==> src/rtl/vision_pkg.sv <==
// Shared frame-buffer geometry and capture FSM encoding.
package vision_pkg;

    localparam int unsigned H_ACTIVE = 640;
    localparam int unsigned V_ACTIVE = 480;
    localparam int unsigned ADDR_W   = 19;
    localparam int unsigned PIX_W    = 12;

    typedef enum logic [1:0] {
        IDLE,
        WAIT_VS,
        WAIT_FS,
        ACTIVE
    } cap_state_e;

endpackage

==> src/rtl/sync_edge.sv <==
// Registers one camera sync signal and derives its rise/fall pulses
// from the registered copy and a one-cycle-delayed copy.
module sync_edge (
    input  logic clk,
    input  logic rst_n,
    input  logic d,
    output logic q,
    output logic rise,
    output logic fall
);

    logic q_q;
    logic prev_q;

    // Input register followed by the delayed copy used for edge detection.
    always_ff @(posedge clk or negedge rst_n) begin
        if (!rst_n) begin
            q_q    <= 1'b0;
            prev_q <= 1'b0;
        end else begin
            q_q    <= d;
            prev_q <= q_q;
        end
    end

    assign q    = q_q;
    assign rise = q_q & ~prev_q;
    assign fall = ~q_q & prev_q;

endmodule

==> src/rtl/camera_capture.sv <==
// OV7670 RGB444 byte-stream capture into the 640x480 frame buffer write port.
module camera_capture #(
    parameter int unsigned H_ACTIVE = vision_pkg::H_ACTIVE,
    parameter int unsigned V_ACTIVE = vision_pkg::V_ACTIVE
) (
    input  logic                              pclk,
    input  logic                              reset_n,
    input  logic                              capture_en,
    input  logic                              cam_vsync,
    input  logic                              cam_href,
    input  logic [7:0]                        cam_data,
    output logic [vision_pkg::ADDR_W-1:0]     mem_addr,
    output logic [vision_pkg::PIX_W-1:0]      mem_data,
    output logic                              mem_we,
    output logic                              frame_done,
    output logic                              busy,
    output logic [7:0]                        frame_count
);

    import vision_pkg::cap_state_e, vision_pkg::IDLE, vision_pkg::WAIT_VS,
           vision_pkg::WAIT_FS, vision_pkg::ACTIVE;

    localparam logic [9:0] H_LIM = 10'(H_ACTIVE);
    localparam logic [8:0] V_LIM = 9'(V_ACTIVE);

    logic       vs_q, vs_rise, vs_fall;
    logic       hr_q, hr_rise, hr_fall;
    logic [7:0] d_q;

    cap_state_e                      state_q;
    logic [9:0]                      col_q;
    logic [8:0]                      row_q;
    logic [vision_pkg::ADDR_W-1:0]   addr_q;
    logic                            phase_q;
    logic [3:0]                      red_q;
    logic [vision_pkg::ADDR_W-1:0]   mem_addr_q;
    logic [vision_pkg::PIX_W-1:0]    mem_data_q;
    logic                            mem_we_q;
    logic                            frame_done_q;
    logic                            busy_q;
    logic [7:0]                      frame_count_q;
    logic                            first_byte_d;

    sync_edge u_vs_sync (
        .clk   (pclk),
        .rst_n (reset_n),
        .d     (cam_vsync),
        .q     (vs_q),
        .rise  (vs_rise),
        .fall  (vs_fall)
    );

    sync_edge u_hr_sync (
        .clk   (pclk),
        .rst_n (reset_n),
        .d     (cam_href),
        .q     (hr_q),
        .rise  (hr_rise),
        .fall  (hr_fall)
    );

    // Data byte register, aligned with the registered HREF/VSYNC copies.
    always_ff @(posedge pclk or negedge reset_n) begin
        if (!reset_n) begin
            d_q <= '0;
        end else begin
            d_q <= cam_data;
        end
    end

    // Phase is already 0 at the start of every line; the rise term only
    // makes the first byte of a line unconditionally the red byte.
    assign first_byte_d = ~phase_q | hr_rise;

    // Frame FSM, byte assembly, counters and registered write-port outputs.
    always_ff @(posedge pclk or negedge reset_n) begin
        if (!reset_n) begin
            state_q       <= IDLE;
            col_q         <= '0;
            row_q         <= '0;
            addr_q        <= '0;
            phase_q       <= 1'b0;
            red_q         <= '0;
            mem_addr_q    <= '0;
            mem_data_q    <= '0;
            mem_we_q      <= 1'b0;
            frame_done_q  <= 1'b0;
            busy_q        <= 1'b0;
            frame_count_q <= '0;
        end else begin
            mem_we_q     <= 1'b0;
            frame_done_q <= 1'b0;
            busy_q       <= (state_q == ACTIVE);
            case (state_q)
                IDLE: begin
                    if (capture_en) state_q <= WAIT_VS;
                end
                WAIT_VS: begin
                    if (vs_q) state_q <= WAIT_FS;
                end
                WAIT_FS: begin
                    if (vs_fall) begin
                        state_q <= ACTIVE;
                        col_q   <= '0;
                        row_q   <= '0;
                        addr_q  <= '0;
                        phase_q <= 1'b0;
                    end
                end
                ACTIVE: begin
                    if (vs_rise) begin
                        // Frame end wins over a byte arriving on the same cycle.
                        frame_done_q  <= 1'b1;
                        frame_count_q <= frame_count_q + 8'd1;
                        state_q       <= capture_en ? WAIT_FS : IDLE;
                    end else if (hr_fall) begin
                        phase_q <= 1'b0;
                        if (col_q != '0) begin
                            col_q <= '0;
                            if (row_q < V_LIM) row_q <= row_q + 9'd1;
                        end
                    end else if (hr_q) begin
                        if (first_byte_d) begin
                            red_q   <= d_q[3:0];
                            phase_q <= 1'b1;
                        end else begin
                            phase_q <= 1'b0;
                            if (col_q < H_LIM) begin
                                col_q <= col_q + 10'd1;
                                if (row_q < V_LIM) begin
                                    mem_we_q   <= 1'b1;
                                    mem_addr_q <= addr_q;
                                    mem_data_q <= {red_q, d_q};
                                    addr_q     <= addr_q + 19'd1;
                                end
                            end
                        end
                    end
                end
                default: state_q <= IDLE;
            endcase
        end
    end

    assign mem_addr    = mem_addr_q;
    assign mem_data    = mem_data_q;
    assign mem_we      = mem_we_q;
    assign frame_done  = frame_done_q;
    assign busy        = busy_q;
    assign frame_count = frame_count_q;

endmodule

==> config.mk <==
export PLATFORM = asap7
export DESIGN_NAME = camera_capture
export DESIGN_NICKNAME = d
export VERILOG_FILES = /design/src/rtl/vision_pkg.sv /design/src/rtl/sync_edge.sv /design/src/rtl/camera_capture.sv
export SDC_FILE = /design/constraint.sdc
export NUM_CORES = 1
export LEC_CHECK = 0
export BUFFER_PORTS_ARGS = -buffer_cell BUFx3_ASAP7_75t_R
export CORE_AREA = 1 1 14.3 14.5
export CORNER = TC
export CTS_BUF_LIST = BUFx4_ASAP7_75t_R BUFx8_ASAP7_75t_R
export DETAILED_ROUTE_END_ITERATION = 10
export DIE_AREA = 0 0 15.3 15.5
export MAX_ROUTING_LAYER = M5
export PLACE_DENSITY_LB_ADDON = 0.05
export RECOVER_POWER = 25
export SLEW_MARGIN = 0
export SYNTH_ARGS = -nofsm -noshare
export SYNTH_HDL_FRONTEND = slang
export SYNTH_SLANG_ARGS = --single-unit
==> constraint.sdc <==
# times in ps, capacitances in fF
create_clock -name pclk -period 390 [get_ports pclk]
set_input_delay 39 -clock pclk [delete_from_list [all_inputs] [get_ports pclk]]
set_output_delay 39 -clock pclk [all_outputs]
set_load 3 [all_outputs]
==> results of run 1 <==
-- Yosys cell counts (8+ instances only) --
master       instances  area, sq um
AO21x1               8        0.700
INVx1               65         2.84
AOI21x1             13         1.52
OA211x2             12         1.40
OA21x2              44         4.49
DFFASRHQNx1         99         37.5
BUFx2               16         1.17
OR4x1               22         2.25
AND3x1              21         1.84
NOR2x1              13         1.14
AND2x2              15         1.31
NAND2x1             37         3.24
OAI21x1             19         2.22
OR3x1               12         1.05
-- logic make-up (layout without fill, tap and decap cells) --
family                   Yosys count  count (layout)
AND/OR/NAND/NOR                  145             145
XOR/XNOR                           9               9
AO/OA/AOI/OAI                    106             106
adder cells (fa/ha/maj)            2               2
flip-flops                        99              99
other                              1              99
buffers and inverters             86             177
-- worst max-delay path, cell delays in order, from the launching register on --
cell         delay (ps)
DFFASRHQNx1          83
OR4x2                63
NOR2x1               27
AND5x1               44
BUFx3                35
AND3x1               31
OA21x2               21
-- per-layer routing --
layer,part of all wire,global-route usage,vias to the layer above
M1,-,-,1775
M2,0.41,0.153,2599
M3,0.49,0.124,150
M4,0.067,0.0194,32
M5,0.026,0.0221,0
M6,0,-,0
M7,0,-,-
-- cell type report --
class,instances,area share
clock inverter,7,0.0112
tap,98,0.0338
multi-input combinational,262,0.323
tie,99,0.0512
timing repair buffer,95,0.0923
sequential,99,0.443
clock buffer,9,0.0109
inverter,66,0.0344
-- final timing paths --
kind,from,to,slack (ps)
min in group asynchronous,reset_n,mem_addr[1],30
worst max-delay path,addr_q[0],addr_q[14],64
worst min-delay path,capture_en,state_q[0],5
worst max register to register,addr_q[0],addr_q[14],64
worst min register to register,row_q[8],row_q[8],56
max in group asynchronous,reset_n,red_q[0],213
-- timing repair --
action | CTS | global route
hold endpoints to repair | 37 | 0
hold buffers | 31 | 0
gates resized for setup | 0 | 0
-- flip-flops by register name (all words and copies together) (netlist names) --
register          cells
state_q               2
busy                  1
row_q                 9
addr_q               19
red_q                 4
u_hr_sync.prev_q      1
mem_data             12
u_vs_sync.q           1
u_vs_sync.prev_q      1
frame_count           8
frame_done            1
u_hr_sync.q           1
d_q                   8
mem_addr             19
col_q                10
phase_q               1
mem_we                1
-- power by group --
group          switching [uW]  total (uW)  internal [uW]  leakage, uW
combinational             223         418            195       0.0411
sequential               45.4         388            342       0.0155
clock                     113         166           53.4      0.00199
total                     381         972            591       0.0586
-- through the flow --
stage               total power [uW]  hold slack, ps  setup WS (ps)  std cells
finish                           972            5.21           63.9        735
global route                    1010          0.0782           54.9        735
CTS                              983            1.30           64.7        735
detailed placement               813            43.1           70.6        688
global placement                 811            43.1           73.0        688
floorplan                        694            17.8           75.4        546
==> flow_summary.yaml, run 1 <==
synth:
  synth_compound_area_frac: 0.171
  synth_area_sq_um: 69.5
  netlist_instances: 448
  synth_ff_type: "DFFASRHQNx1"
  ys_ff_latch: 99
  yosys.area_share.simple: 0.197
  synthDistinctLibCells: 34
  synth_comb_area_leader: "simple AND/OR/NAND/NOR gates"
  ys_seq_area_frac: 0.540
  async_flop_share: 1.00
  synth_xor_area_frac: 0.0212
  synthAdderAreaFrac: 0.00378
  avgSynthCellArea_sq_um: 0.155
  yosysWarnings: 1
detailed_routing:
  wl_m3_um: 581
  drtPass1Iterations: 4
  drtAntennaViolNets: 0
  m2Wirelength_um: 487
  via_per_inst: 6.20
  wl_m4_um: 79
  vias: 4556
  wl_mm: 1.18
  first_iter_violations: 132
  drc: 0
  avgRoutedWirePerCell_um: 1.61
clock_network:
  clockBufferDepth: 2
  cts_buffers: 9
  htreeDepth: 3
  clk_pin_slew_worst_paths_ps: 31
  tritoncts: "built"
  cts_setup_buffers: 0
  clkSinkCount: 99
  cts-root-buf: "BUFx4"
  worstSkewPairLatency_ps: 68
global_routing:
  grt_pass1_wl_mm: 2.01
  grt_pass1_vias: 4333
  grtUsageTotal: 0.0841
  grt_max_degree: 64
  grt.overflow.total: 0
floorplanning:
  die_x_um: 15.3
  initial_utilization: 0.397
  rows: 49
  core_sq_um: 175
  dieArea_sq_um: 237
  die_h_um: 15.5
  num_io_pins: 55
final_layout:
  nets: 645
  most-common-layout-cells: "DFFASRHQNx1, TIEHIx1, INVx1, BUFx3, OA21x2"
  final_util: 0.484
  final_area_sq_um: 84.7
  fillers: 934
  layout-drive-gt1-share: 0.316
  multi_input_comb_area_sq_um: 27.3
  ff_latch_area_sq_um: 37.5
  area_delta_synth_final_pct: 21.9
  diodes: 0
timing:
  setup_violations: 0
  finalHoldViolCount: 0
  rsz0062_at_grt: "false"
  setup_tns_ps: 0
  tightest_slew_ps: 242
  slew_viol_final: 0
  slew-limit-headroom: 0.244
  fin_crit_ps: 326
  max_freq_ghz: 3.07
  fin_crit_sh: 0.836
  finalClockSkew_ps: 5.82
worst_setup_path:
  endpoint_kind: "register"
  crit_fanout: 15
  crit_arrival_ps: 377
  critPathKind: "reg2reg"
  start_kind: "register"
  critPathRequiredTime_ps: 441
  r2r_cells: 6
hold_path:
  min_path_cells: 3
  min_path_type: "in2reg"
power:
  irDropWorstVdd_mv: 2.71
  p_leak_uw: 0.0586
  p_per_area_nw_per_um2: 11500
run:
  cap_violations: 0
place:
  port_buffers: 54
  gp_congestion: 0.545
  dpl_cell_area_sq_um: 80.7
  place.detailed.hpwl_um: 828
run_status:
  outcome: "finished clean"
Power figures use the tool's default switching activity.
==> run 2, diff against run 1 <==
Settings changed: ABC_AREA set to 1, CORE_AREA 1 1 14.3 14.5 to 1 1 15.2 15.4, DIE_AREA 0 0 15.3 15.5 to 0 0 16.2 16.4.
Clock period 390 ps to 300 ps, I/O delays scaled along.
==> run 2 against run 1 <==
  * Power grew 28%
  * Critical endpoint is now row_q[2]
  * Clock power increased by 30%
  * Die area rose by 12%
  * Register-to-register slack got worse by 52 ps
  * Non-clock buffer count grew 24
  * Utilization shrank 0.26 points
  * Highest routed layer unchanged
  * Wire length increased by 15%
  * Synthesized cell count rose by 25%
==> flow_summary.yaml, run 2 <==
timing:
  rsz0062_at_grt: "false"
  slew_viol_final: 0
  hold-worst-slack_ps: 9.34
  max_freq_ghz: 3.47
  finalClockSkew_ps: 5.53
  finalHoldViolCount: 0
  slew-limit-headroom: 0.345
  fin_crit_ps: 288
  setup_violations: 0
  fin_crit_sh: 0.961
  tightest_slew_ps: 210
  setup_tns_ps: 0
synth:
  ys_ff_latch: 99
  yosysTopAreaCellShare: 0.477
  ys_seq_area_frac: 0.477
  synth_area_sq_um: 78.7
  yosys-top-cells-area: "DFFASRHQNx1, NOR2x1, OAI21x1"
  synth_ff_type: "DFFASRHQNx1"
  yosysMostFrequentCell: "DFFASRHQNx1"
  synth.top_cells.by_count: "DFFASRHQNx1, INVx1, NOR2x1"
  synth_top_area_cell: "DFFASRHQNx1"
  synthDistinctLibCells: 29
  netlist_instances: 560
  yosysWarnings: 1
  async_flop_share: 1.00
  avgSynthCellArea_sq_um: 0.141
worst_setup_path:
  critPathKind: "reg2reg"
  endpoint_kind: "register"
  critPathRequiredTime_ps: 347
  crit_arrival_ps: 335
  start_kind: "register"
  crit_fanout: 5
clock_network:
  cts_buffers: 9
  clk_pin_slew_worst_paths_ps: 30
  worstSkewPairLatency_ps: 67
  cts-root-buf: "BUFx4"
  htreeDepth: 3
  clockBufferDepth: 2
  tritoncts: "built"
  clkSinkCount: 99
final_layout:
  area_delta_synth_final_pct: 23.7
  nets: 784
  most-common-layout-cells: "DFFASRHQNx1, TIEHIx1, INVx1, NOR2x1, BUFx3"
  layout-drive-gt1-share: 0.271
  diodes: 0
detailed_routing:
  drc: 0
  avgRoutedWirePerCell_um: 1.54
  wl_mm: 1.36
  m2Wirelength_um: 561
  drtPass1Iterations: 4
  vias: 5181
  via_per_inst: 5.87
  wl_m4_um: 76
  drtAntennaViolNets: 0
  first_iter_violations: 140
  wl_m3_um: 675
power:
  switching_share: 0.449
  p_int_uw: 684
  p_comb_frac: 0.490
  p_per_area_nw_per_um2: 12700
  p_total_uw: 1240
  power_frac_seq: 0.336
  p_clk_frac: 0.174
  irDropWorstVdd_mv: 3.77
  p_sw_uw: 557
  p_leak_uw: 0.0725
global_routing:
  grtUsageTotal: 0.0857
  grt_pass1_wl_mm: 2.31
  grt_pass1_vias: 5052
  grt_max_degree: 46
  grt_use_m3: 0.135
  grt.overflow.total: 0
  grt_use_m2: 0.151
  global_route.usage.m4: 0.0186
  grt-busiest-layer: "M2"
floorplanning:
  core_sq_um: 202
  num_io_pins: 55
  die_h_um: 16.4
  initial_utilization: 0.389
  rows: 53
  dieArea_sq_um: 266
  die_x_um: 16.2
run:
  cap_violations: 0
place:
  place.detailed.hpwl_um: 978
  port_buffers: 54
  gp_congestion: 0.571
hold_path:
  min_path_type: "in2reg"
run_status:
  outcome: "finished clean"
-- run 2: cell count changes after synthesis, sizes merged, moves of 10 or more --
| cell | change |
|---|---|
| XOR2 | +11 |
| OA211 | -12 |
| INV | +25 |
| NOR2 | +74 |
| OR4 | -22 |
| NAND2 | +15 |
| OA21 | -37 |
| OAI21 | +38 |
| AO21 | +42 |
| AND2 | +12 |
| AND3 | -10 |
-- run 2: what timing repair did --
| item | in CTS | in global routing |
|---|---|---|
| endpoints found under the setup margin | 0 | 36 |
| hold buffers | 33 | 0 |
| resized for setup | 0 | 9 |
| setup buffers | 0 | 3 |
| endpoints found under the hold margin | 46 | 0 |
-- run 2: final timing paths --
| kind | start | to | slack (ps) | cells past startpoint |
|---|---|---|---|---|
| setup reg to reg | state_q[0] | row_q[2] | 12 | 8 |
| hold reg to reg | d_q[1] | red_q[1] | 56 | 1 |
| hold / removal | cam_data[2] | d_q[2] | 9 | 4 |
| max in group asynchronous | reset_n | frame_count[2] | 196 | 4 |
| setup / recovery | state_q[0] | row_q[2] | 12 | 8 |
| min in group asynchronous | reset_n | row_q[8] | 26 | 4 |
-- run 2: area by class of cell --
| type | count | area [sq um] |
|---|---|---|
| sequential | 99 | 37.5 |
| tap | 106 | 3.09 |
| clock inverter | 5 | 0.452 |
| fill | 1123 | 105 |
| tie | 99 | 4.33 |
| inverter | 91 | 4.16 |
| timing repair buffer | 119 | 10.3 |
| clock buffer | 11 | 1.20 |
| multi-input combinational | 352 | 36.3 |
-- run 2: per-stage QoR --
step                      utilization  instances  setup WS (ps)  cell area, sq um
after CTS                       0.478        878           5.60              96.9
final                           0.481        882           11.7              97.4
after floorplan                     -        658          -21.4              83.7
after detailed placement        0.458        829           5.92              92.8
after global placement          0.458        829           11.9              92.8
after global routing            0.481        882         0.0912              97.4
-- run 2: power groups by stage --
stage	Sequential, uW	Combinational, uW	Clock (uW)
finish	417	608	216
global route	422	638	234
CTS	418	593	222
detailed placement	427	585	0
global placement	426	581	0
floorplan	422	451	0
-- run 2: cells by family after synthesis --
| kind of cell | after synthesis | share of synthesized area |
|---|---|---|
| simple gates | 203 | 0.243 |
| compound gates | 136 | 0.182 |
| xor+xnor | 13 | 0.0265 |
| flops | 99 | 0.477 |
| buf+inv | 108 | 0.0711 |
| other cells | 1 | 0.000556 |
-- run 2: worst max-delay path: stages, from the launching register on --
cell and delay (ps):
DFFASRHQNx1 83, NOR2x2 32, INVx5 18, NOR2x2 14, OAI21x1 22, BUFx3 32, NOR2x2 19, BUFx2 32
OAI21x1 15
-- run 2: routing by layer --
layer,up-vias,part of all wire
M6,0,0
M1,2077,-
M2,2887,0.41
M5,0,0.032
M4,48,0.056
M7,-,0
M3,169,0.50
==> run 3, diff against run 2 <==
Settings changed: ABC_AREA 1 to unset, CAP_MARGIN set to 20, CORE_AREA 1 1 15.2 15.4 to 1 1 14.3 14.5, DIE_AREA 0 0 16.2 16.4 to 0 0 15.3 15.5.
==> run 3 against run 2 <==
  * Sequential power increased by 19%
  * Flip-flop and latch count unchanged
  * Combinational power decreased by 2%
  * Sequential share of layout area increased by 3.7 points
  * Power increased by 4.8%
  * First-iteration DRC count decreased by 3.6%
  * Count of clock-buffer cells in the layout increased by 1
  * Fmax decreased by 0.20%
  * Worst setup slack got worse by 0.56 ps
  * Critical path type unchanged
  * Critical endpoint is now col_q[2]
  * Largest cell class unchanged
==> flow_summary.yaml, run 3 (synthesis gave the netlist of run 1 again) <==
global_routing:
  grt.overflow.total: 0
  grt_max_degree: 64
  global_route.usage.m4: 0.0188
  grtUsageTotal: 0.0888
  grt-busiest-layer: "M2"
  grt_pass1_wl_mm: 2.11
  grt_pass1_vias: 4600
  grt_use_m2: 0.161
  grt_use_m3: 0.132
detailed_routing:
  drtPass1Iterations: 4
  wl_mm: 1.25
  first_iter_violations: 135
  drc: 0
  avgRoutedWirePerCell_um: 1.61
  via_per_inst: 6.14
  drtAntennaViolNets: 0
  vias: 4772
worst_setup_path:
  path_buf_inv: 1
  r2r-start: "state_q[0]"
  ff2ff_setup_slack_ps: 11
  crit_fanout: 14
  r2r-end: "col_q[2]"
  cpMostUsedCell: "OR2x2"
  cpPeakStageDelay_ps: 73
  path_cells: "OR2x2 -> INVx3 -> OA21x2 -> AO32x1 -> OR2x2 -> AO221x1"
  r2r_cells: 6
  cp_top_family: "compound AO/OA/AOI/OAI gates"
  critPathKind: "reg2reg"
  crit_arrival_ps: 337
  endpoint_kind: "register"
  critPathRequiredTime_ps: 348
  cp_slowest_cell: "DFFASRHQNx1"
  start_kind: "register"
hold_path:
  hp-start: "cam_vsync"
  min_path_cells: 4
  min_path_type: "in2reg"
  worstHoldEndpoint: "u_vs_sync.q"
final_layout:
  layout-drive-gt1-share: 0.364
  diodes: 0
  most-common-layout-cells: "DFFASRHQNx1, TIEHIx1, BUFx3, INVx1, OA21x2"
  area_delta_synth_final_pct: 27.8
  nets: 687
clock_network:
  cts_setup_buffers: 0
  cts-root-buf: "BUFx4"
  cts_buffers: 9
  worstSkewPairLatency_ps: 66
  tritoncts: "built"
  clk_pin_slew_worst_paths_ps: 29
  clkSinkCount: 99
  htreeDepth: 3
  clockBufferDepth: 2
floorplanning:
  initial_utilization: 0.397
  num_io_pins: 55
  dieArea_sq_um: 237
  die_x_um: 15.3
  core_sq_um: 175
  die_h_um: 15.5
  rows: 49
timing:
  tightest_slew_ps: 205
  finalHoldViolCount: 0
  slew-limit-headroom: 0.358
  fin_crit_ps: 289
  max_freq_ghz: 3.46
  fin_crit_sh: 0.963
  rsz0062_at_grt: "false"
  slew_viol_final: 0
  finalClockSkew_ps: 4.73
  setup_violations: 0
  setup_tns_ps: 0
power:
  p_per_area_nw_per_um2: 14600
  p_total_uw: 1300
  irDropWorstVdd_mv: 3.97
  p_leak_uw: 0.0671
run_status:
  outcome: "finished clean"
place:
  gp_congestion: 0.548
  place.detailed.hpwl_um: 912
  port_buffers: 54
run:
  cap_violations: 0
[run 3: cell types whose count changed in the layout (fill, tap and decap cells not counted), sizes merged, moves of 10 or more]
cell,delta
AO21,-42
OR4,+22
NAND2,-15
XOR2,-11
OA211,+12
NOR2,-74
AND2,-12
AND3,+10
OA21,+37
INV,-26
BUF,+19
OAI21,-38
[run 3: routing by layer]
layer / wire (um) / vias to the layer above / part of all wire
M3: 611 / 147 / 0.49
M1: - / 1857 / -
M2: 526 / 2729 / 0.42
M7: 0 / - / 0
M6: 0 / 0 / 0
M5: 38 / 0 / 0.030
M4: 77 / 39 / 0.061
[run 3: final cells by class]
cell class,count,area [sq um]
tie,99,4.33
timing repair buffer,137,11.9
tap,98,2.86
fill,940,86.2
clock inverter,4,0.321
clock buffer,12,1.22
multi-input combinational,262,27.7
sequential,99,37.5
inverter,66,2.92
[run 3: worst max-delay path by stage]
stage | from | endpoint | cells after the start
after floorplan | state_q[1] | frame_count[7] | 6
after global placement | state_q[0] | frame_count[7] | 5
after detailed placement | state_q[0] | col_q[2] | 6
after CTS | state_q[0] | col_q[2] | 6
after global routing | state_q[0] | col_q[2] | 6
final | state_q[0] | col_q[2] | 6
[run 3: stage by stage]
step / instances / setup WS [ps] / hold slack [ps] / area [sq um] / utilization
after CTS: 777 / 12.5 / 2.09 / 88.8 / 0.507
final: 777 / 11.2 / 9.11 / 88.8 / 0.507
after global routing: 777 / 2.36 / 4.67 / 88.8 / 0.507
after detailed placement: 728 / 15.9 / 34.1 / 84.8 / 0.485
after global placement: 728 / 20.7 / 34.1 / 84.8 / 0.485
after floorplan: 546 / -9.76 / 8.84 / 74.1 / -
[run 3: repair_timing]
| action | in CTS | in global routing |
|---|---|---|
| endpoints found under the hold margin | 42 | 0 |
| setup endpoints to repair | 0 | 17 |
| hold buffers | 33 | 0 |
| resized for setup | 0 | 2 |
[run 3: tightest hold or removal path: cells and delay by family]
kind / cells / cell delay, ps
buffers and inverters: 4 / 64
[run 3: where the power goes]
part | leakage, uW | switching (uW) | internal (uW)
Combinational | 0.0497 | 308 | 288
Sequential | 0.0155 | 52.4 | 445
Clock | 0.00179 | 129 | 77.8
Total | 0.0671 | 489 | 811
